**src/rtl/trace_buffer.sv**
```systemverilog
// Trace capture unit: samples core activity into a circular buffer (all / stores / PC-triggered),
// stops on disable, self-loop halt or trigger post-count, then drains oldest-first over valid/ready.
module trace_buffer #(
    parameter int XLEN        = 32,
    parameter int DEPTH       = 16,
    parameter int HALT_CYCLES = 8
) (
    input  logic                     clk,
    input  logic                     rst,
    input  logic                     en,
    input  logic [1:0]               mode,
    input  logic [XLEN-1:0]          trig_pc,
    input  logic [$clog2(DEPTH):0]   post_count,
    input  logic [XLEN-1:0]          pc,
    input  logic [XLEN-1:0]          instr,
    input  logic [XLEN-1:0]          aluresult,
    input  logic [XLEN-1:0]          writedata,
    input  logic                     memwrite,
    output logic                     rd_valid,
    input  logic                     rd_ready,
    output logic [XLEN-1:0]          rd_pc,
    output logic [XLEN-1:0]          rd_instr,
    output logic [XLEN-1:0]          rd_data,
    output logic                     rd_memwrite,
    output logic                     rd_last,
    output logic [$clog2(DEPTH):0]   count,
    output logic                     overflow,
    output logic                     halted,
    output logic                     busy
);
    localparam int AW = $clog2(DEPTH);
    localparam int CW = AW + 1;
    localparam int SW = $clog2(HALT_CYCLES + 1);
    localparam int EW = 3 * XLEN + 1;

    typedef enum logic [1:0] {S_IDLE, S_ARMED, S_CAPTURE, S_DRAIN} state_t;
    localparam logic [1:0] M_ALL     = 2'd0;
    localparam logic [1:0] M_STORES  = 2'd1;
    localparam logic [1:0] M_TRIGGER = 2'd2;

    state_t          state_q, state_d;
    logic [1:0]      mode_q, mode_d;
    logic [AW-1:0]   wr_ptr_q, wr_ptr_d, rd_ptr_q, rd_ptr_d;
    logic [CW-1:0]   count_q, count_d, post_q, post_d;
    logic [SW-1:0]   stall_q, stall_d;
    logic [XLEN-1:0] prev_pc_q, prev_pc_d;
    logic            overflow_q, overflow_d, halted_q, halted_d;

    logic [EW-1:0]   mem [DEPTH];
    logic [EW-1:0]   rd_entry_q;
    logic [EW-1:0]   wr_entry;

    logic            active, dup, halt_ev, trig_hit, rec, pop, full;
    logic [CW-1:0]   post_load;

    assign active    = ((state_q == S_ARMED) || (state_q == S_CAPTURE)) && en;
    assign dup       = (pc == prev_pc_q);
    assign halt_ev   = active && dup && (stall_q == SW'(HALT_CYCLES - 1));
    assign trig_hit  = (state_q == S_ARMED) && en && (pc == trig_pc) && !halt_ev;
    // The trigger sample is forced in so it is kept even when it looks like a repeat.
    assign rec       = active && ((mode_q == M_STORES) ? memwrite : (!dup || trig_hit));
    assign pop       = (state_q == S_DRAIN) && (count_q != '0) && rd_ready;
    assign full      = (count_q == CW'(DEPTH));
    assign post_load = (post_count > CW'(DEPTH - 1)) ? CW'(DEPTH - 1) : post_count;
    assign wr_entry  = {pc, instr, (mode_q == M_STORES) ? writedata : aluresult, memwrite};

    always_ff @(posedge clk) begin
        if (rst) begin
            state_q    <= S_IDLE;
            mode_q     <= M_ALL;
            wr_ptr_q   <= '0;
            rd_ptr_q   <= '0;
            count_q    <= '0;
            post_q     <= '0;
            stall_q    <= '0;
            prev_pc_q  <= '0;
            overflow_q <= 1'b0;
            halted_q   <= 1'b0;
        end else begin
            state_q    <= state_d;
            mode_q     <= mode_d;
            wr_ptr_q   <= wr_ptr_d;
            rd_ptr_q   <= rd_ptr_d;
            count_q    <= count_d;
            post_q     <= post_d;
            stall_q    <= stall_d;
            prev_pc_q  <= prev_pc_d;
            overflow_q <= overflow_d;
            halted_q   <= halted_d;
        end
    end

    always_comb begin
        state_d    = state_q;
        mode_d     = mode_q;
        wr_ptr_d   = wr_ptr_q;
        rd_ptr_d   = rd_ptr_q;
        count_d    = count_q;
        post_d     = post_q;
        stall_d    = stall_q;
        prev_pc_d  = prev_pc_q;
        overflow_d = overflow_q;
        halted_d   = halted_q;
        case (state_q)
            S_IDLE: begin
                if (en) begin
                    mode_d     = (mode == M_TRIGGER || mode == M_STORES) ? mode : M_ALL;
                    state_d    = (mode == M_TRIGGER) ? S_ARMED : S_CAPTURE;
                    wr_ptr_d   = '0;
                    rd_ptr_d   = '0;
                    count_d    = '0;
                    post_d     = '0;
                    stall_d    = '0;
                    prev_pc_d  = '0;
                    overflow_d = 1'b0;
                    halted_d   = 1'b0;
                end
            end
            S_ARMED, S_CAPTURE: begin
                if (!en) begin
                    state_d = S_DRAIN;
                end else begin
                    prev_pc_d = pc;
                    if (!dup)
                        stall_d = '0;
                    else if (stall_q != SW'(HALT_CYCLES - 1))
                        stall_d = stall_q + 1'b1;
                    if (rec) begin
                        wr_ptr_d = wr_ptr_q + 1'b1;
                        if (full) begin
                            rd_ptr_d   = rd_ptr_q + 1'b1;
                            overflow_d = 1'b1;
                        end else begin
                            count_d = count_q + 1'b1;
                        end
                    end
                    if (halt_ev) begin
                        halted_d = 1'b1;
                        state_d  = S_DRAIN;
                    end else if (trig_hit) begin
                        post_d  = post_load;
                        state_d = (post_load == '0) ? S_DRAIN : S_CAPTURE;
                    end else if (state_q == S_CAPTURE && mode_q == M_TRIGGER && rec) begin
                        post_d = post_q - 1'b1;
                        if (post_q == CW'(1))
                            state_d = S_DRAIN;
                    end
                end
            end
            S_DRAIN: begin
                if (count_q == '0) begin
                    state_d = S_IDLE;
                end else if (pop) begin
                    rd_ptr_d = rd_ptr_q + 1'b1;
                    count_d  = count_q - 1'b1;
                    if (count_q == CW'(1))
                        state_d = S_IDLE;
                end
            end
            default: state_d = S_IDLE;
        endcase
    end

    always_ff @(posedge clk) begin
        if (rec)
            mem[wr_ptr_q] <= wr_entry;
    end

    // Registered read addressed by the next read pointer; bypass covers a write into the head slot.
    always_ff @(posedge clk) begin
        if (rst)
            rd_entry_q <= '0;
        else if (rec && (wr_ptr_q == rd_ptr_d))
            rd_entry_q <= wr_entry;
        else
            rd_entry_q <= mem[rd_ptr_d];
    end

    always_comb begin
        busy        = (state_q != S_IDLE);
        rd_valid    = (state_q == S_DRAIN) && (count_q != '0);
        rd_pc       = rd_valid ? rd_entry_q[3*XLEN -: XLEN] : '0;
        rd_instr    = rd_valid ? rd_entry_q[2*XLEN -: XLEN] : '0;
        rd_data     = rd_valid ? rd_entry_q[XLEN -: XLEN] : '0;
        rd_memwrite = rd_valid && rd_entry_q[0];
        rd_last     = rd_valid && (count_q == CW'(1));
        count       = count_q;
        overflow    = overflow_q;
        halted      = halted_q;
    end
endmodule
```
**config.mk**
```make
export PLATFORM = ihp-sg13g2
export DESIGN_NAME = trace_buffer
export DESIGN_NICKNAME = d
export VERILOG_FILES = /design/src/rtl/trace_buffer.sv
export SDC_FILE = /design/constraint.sdc
export NUM_CORES = 2
export LEC_CHECK = 0
export BUFFER_PORTS_ARGS = -buffer_cell sg13g2_buf_2
export CAP_MARGIN = 20
export CORE_ASPECT_RATIO = 1.25
export CORE_MARGIN = 20
export CORE_UTILIZATION = 61
export CTS_CLUSTER_DIAMETER = 150
export DETAILED_ROUTE_END_ITERATION = 16
export PLACE_DENSITY = 0.91
export SETUP_SLACK_MARGIN = 0.02
export SYNTH_ARGS = -nofsm -noshare
export SYNTH_HDL_FRONTEND = slang
export SYNTH_SLANG_ARGS = --single-unit
```
**constraint.sdc**
```tcl
create_clock -name clk -period 3.4 [get_ports clk]
set_clock_uncertainty 0.1 [all_clocks]
set_input_delay 0.68 -clock clk [delete_from_list [all_inputs] [get_ports clk]]
set_output_delay 0.68 -clock clk [all_outputs]
set_load 0.05 [all_outputs]
```
==> metrics.md <==
| Metric | Value |
|---|---|
| Status | `finished, violations left` |
| Violated checks | `fanout limit, setup timing` |
| Root Buffer | `buf_16` |
| TAP cells | `0` |
| P_leak | `roughly 5500 nW` |
| DPL Wire Length | `253000 um` |
| Flip-flop and latch count after synthesis | `1709` |
| Share of cells above drive strength 1 | `between 10% and 20%` |
| Worst-path clk slew | `0.02 ns` |
| R2R setup slack | `0.13 ns` |
| Fin crit share | `100%` |
| Reg2reg start | `prev_pc_q[16]` |
| First-iteration detailed-routing DRC count | `between 6000 and 7000` |
| Netlist area before placement | `0.148 sq mm` |
| GR Util Metal4 | `about 3.3%` |
| Starting Density | `61.4%` |
| Die Y-Extent | `591 um` |
| Crit path arrival time | `3.57 ns` |
| CTS Buf Count | `between 200 and 300` |
| Startpoint Class | `primary input` |
| WL final | `between 300000 and 400000 um` |
| RSZ-0062 raised after global routing | `yes` |
| Most Crowded Layer GR | `Metal2` |
| Slowest-stage cell, CP | `nand4_1` |
| Origin of the worst min-delay path | `mem[3][15]` |
| Clock period minus final worst setup slack | `3.42 ns` |
| Clock latency on the worst-skew pair | `0.45 ns` |
| GRT overflow | `0` |
| WHS Endpoint | `mem[3][15]` |
| Peak Freq | `0.293 GHz` |
| Required time of the critical path | `3.56 ns` |
| Final Hold Fails | `0` |
| Drt wl/cell | `41.8 um` |
| Clock sink total | `1709` |
| N_diodes | `0` |
| Final nets | `9456` |
| Post-DP Area | `0.168 sq mm` |
| Chip Width | `approximately 480 um` |
| Sequential share of the synthesized area | `approximately 57%` |
| Core area | `0.241 sq mm` |
| CP bufs+invs | `8` |
| Leading cell types in the layout, fill and taps excluded | `1709 x dfrbpq_1, 1709 x tiehi, 1418 x mux2_1` |
| H-tree Lvls | `5` |
| Final setup violating endpoints | `2` |
| Post-DRT Antenna Nets | `0` |
| Hold Buf Count CTS | `0` |
| Area grow syn2layout | `22.1%` |
| Most numerous cell on the critical path | `buf_2` |
| Max-fanout violation count | `1` |
| Port buffer count | `278` |
| Die Footprint | `0.284 sq mm` |
| Placed insts | `between 9000 and 10000` |
| Cell count after synthesis | `6655` |
| GR Util Metal2 | `43.2%` |
| Io pins | `279` |
| Crit Path Category | `primary input to flop` |
| FP Rows | `145` |
| Post-layout instance count excluding filler cells | `9293` |
| RR Endpoint | `rd_entry_q[76]` |
| Number of fill cells | `between 7000 and 8000` |
| Worst path cell trace | `buf_2 > xnor2_1 > nand4_1 > buf_1 > nor3_1 > nand4_1 > buf_2 > a22oi_1 > nand2_2 > buf_8 > buf_16 > buf_2 > buf_4 > buf_4 > mux2_1 > nor2_1 > or3_1 > a221oi_1` |
| Endpoint type of the worst setup path | `flop` |
| Hold_ws | `0.184 ns` |
| Vias per cell | `7.13` |
| Power per Cell Area | `between 200 and 300 mW/mm^2` |
| Pins over their slew limit | `0` |
| Power, Total | `54.2 mW` |
| Fin worst setup slack | `-0.0161 ns` |
| Hold Crit Depth | `2` |
| Routed vias | `~66000` |
| CP delay by family, top | `buffers and inverters` |
| Number of detailed-route iterations in the first pass | `5` |
| GR Util Metal3 | `23.9%` |
| Slew HR | `roughly 73%` |
| Synth unique cells | `39` |
| Worst min-delay path class | `flop to flop` |
| Syn_area_per_cell | `22.3 sq um` |
| Pre-CTS setup slack | `-0.547 ns` |
| CTS tree | `done` |
| Max stage delay on crit path | `about 0.41 ns` |
| Worst-margin pin slew | `0.688 ns` |
| R2R depth | `17` |
| Pin count of the biggest net entering global routing | `17` |
| Max-cap violations | `0` |
| Design area | `0.181 sq mm` |
| Placer Congestion | `between 0.5 and 0.6` |
| Synth warnings | `1` |
| Antenna violations before repair | `0` |
| Deepest clock path buffer count | `4` |
| First-pass GRT wire length | `560000 um` |
| Worst vdd ir | `11.7 mV` |
| DRC | `0` |
| Total Routing Usage GR | `roughly 17%` |
| Worst Path Max Fanout | `8` |
| Vias in the first global route | `64400` |
## flip-flops by register name (all words and copies together), names as in the netlist
signal,flops
mode_q,2
mem,1552
rd_entry_q,97
overflow,1
stall_q,4
count,5
rd_ptr_q,4
post_q,5
state_q,2
prev_pc_q,32
halted,1
wr_ptr_q,4
## worst reg2reg max path, stage delays in order, from the launching register on
cell and delay (ns):
dfrbpq_1 0.23, xor2_1 0.14, nor4_2 0.33, buf_1 0.14, nand4_1 0.15, buf_2 0.16, or4_1 0.20, o21ai_1 0.17
nand2_2 0.15, buf_8 0.17, buf_16 0.10, buf_2 0.17, buf_4 0.14, buf_4 0.12, mux2_1 0.16, nor2_1 0.05
or3_1 0.16, a221oi_1 0.23
## metrics by stage
stage / util, % / TNS, ns
2_1_floorplan: - / 0
3_3_place_gp: 69.8 / -16.04
3_5_place_dp: 69.8 / -24.96
4_1_cts: 75.0 / 0
5_1_grt: 75.0 / -0.0114
6_report: 75.0 / -0.0237
## cells by family after synthesis
logic type                synth area share [%]
buffers and inverters                     5.15
other                                  0.00490
xor gates and xnor gates                 0.656
AOI/OAI and AO/OA                         7.47
DFF                                       56.5
and+or+nand+nor                           7.86
muxes                                     22.4
## routing by layer
metal / wire length, um / share of wire, %
Metal3: 152000 / 39
Metal4: 45700 / 12
Metal2: 189000 / 49
Metal5: 1770 / 0.45
## worst max-delay path by stage
stage	startpoint	endpoint	cells past startpoint
global route	pc[1]	rd_entry_q[76]	18
CTS	prev_pc_q[14]	rd_entry_q[76]	17
floorplan	pc[7]	rd_entry_q[42]	19
finish	pc[10]	rd_entry_q[76]	18
global placement	pc[16]	rd_entry_q[28]	16
detailed placement	pc[16]	rd_entry_q[76]	18
## power by group
part / total [mW] / internal [mW] / switching, mW
registers: 30.7 / 29.8 / 0.856
clock network: 18.0 / 11.7 / 6.31
logic: 5.55 / 2.56 / 2.98
## cells in the mapped netlist (all sizes together)
library cell	instances	area share, %
a21o	107	0.92
a21oi	313	1.9
a221oi	203	2.0
a22oi	13	0.095
and2	138	0.85
and3	5	0.043
and4	2	0.020
buf	748	4.9
dfrbpq	1709	57
dlygate4sd1	2	0.020
dlygate4sd2	6	0.059
inv	50	0.18
mux2	1418	17
mux4	194	5.0
nand2	465	2.3
nand2b	17	0.10
nand3	46	0.28
nand3b	4	0.034
nand4	17	0.12
nor2	460	2.3
nor2b	108	0.66
nor3	25	0.16
nor4	15	0.13
o21ai	415	2.5
or2	3	0.018
or3	103	0.88
or4	1	0.0098
tiehi	1	0.0049
xnor2	30	0.29
xor2	37	0.36
## final cells by class
| cell class | count | area [sq um] | area share (%) |
|---|---|---|---|
| Tie cell | 1709 | 12400 | 6.86 |
| Multi-Input combinational cell | 4139 | 56800 | 31.4 |
| Inverter | 50 | 272 | 0.150 |
| Clock buffer | 274 | 12400 | 6.86 |
| Timing Repair Buffer | 1412 | 15300 | 8.46 |
| Sequential cell | 1709 | 83700 | 46.3 |
## what timing repair did
item                                    CTS  global route
gates resized for setup                   5             5
endpoints found under the setup margin   35            22
cloned                                    0             0
pin swaps                                 1             2
setup buffers                             0             0
Note: power is estimated with default switching activity, not from simulation.
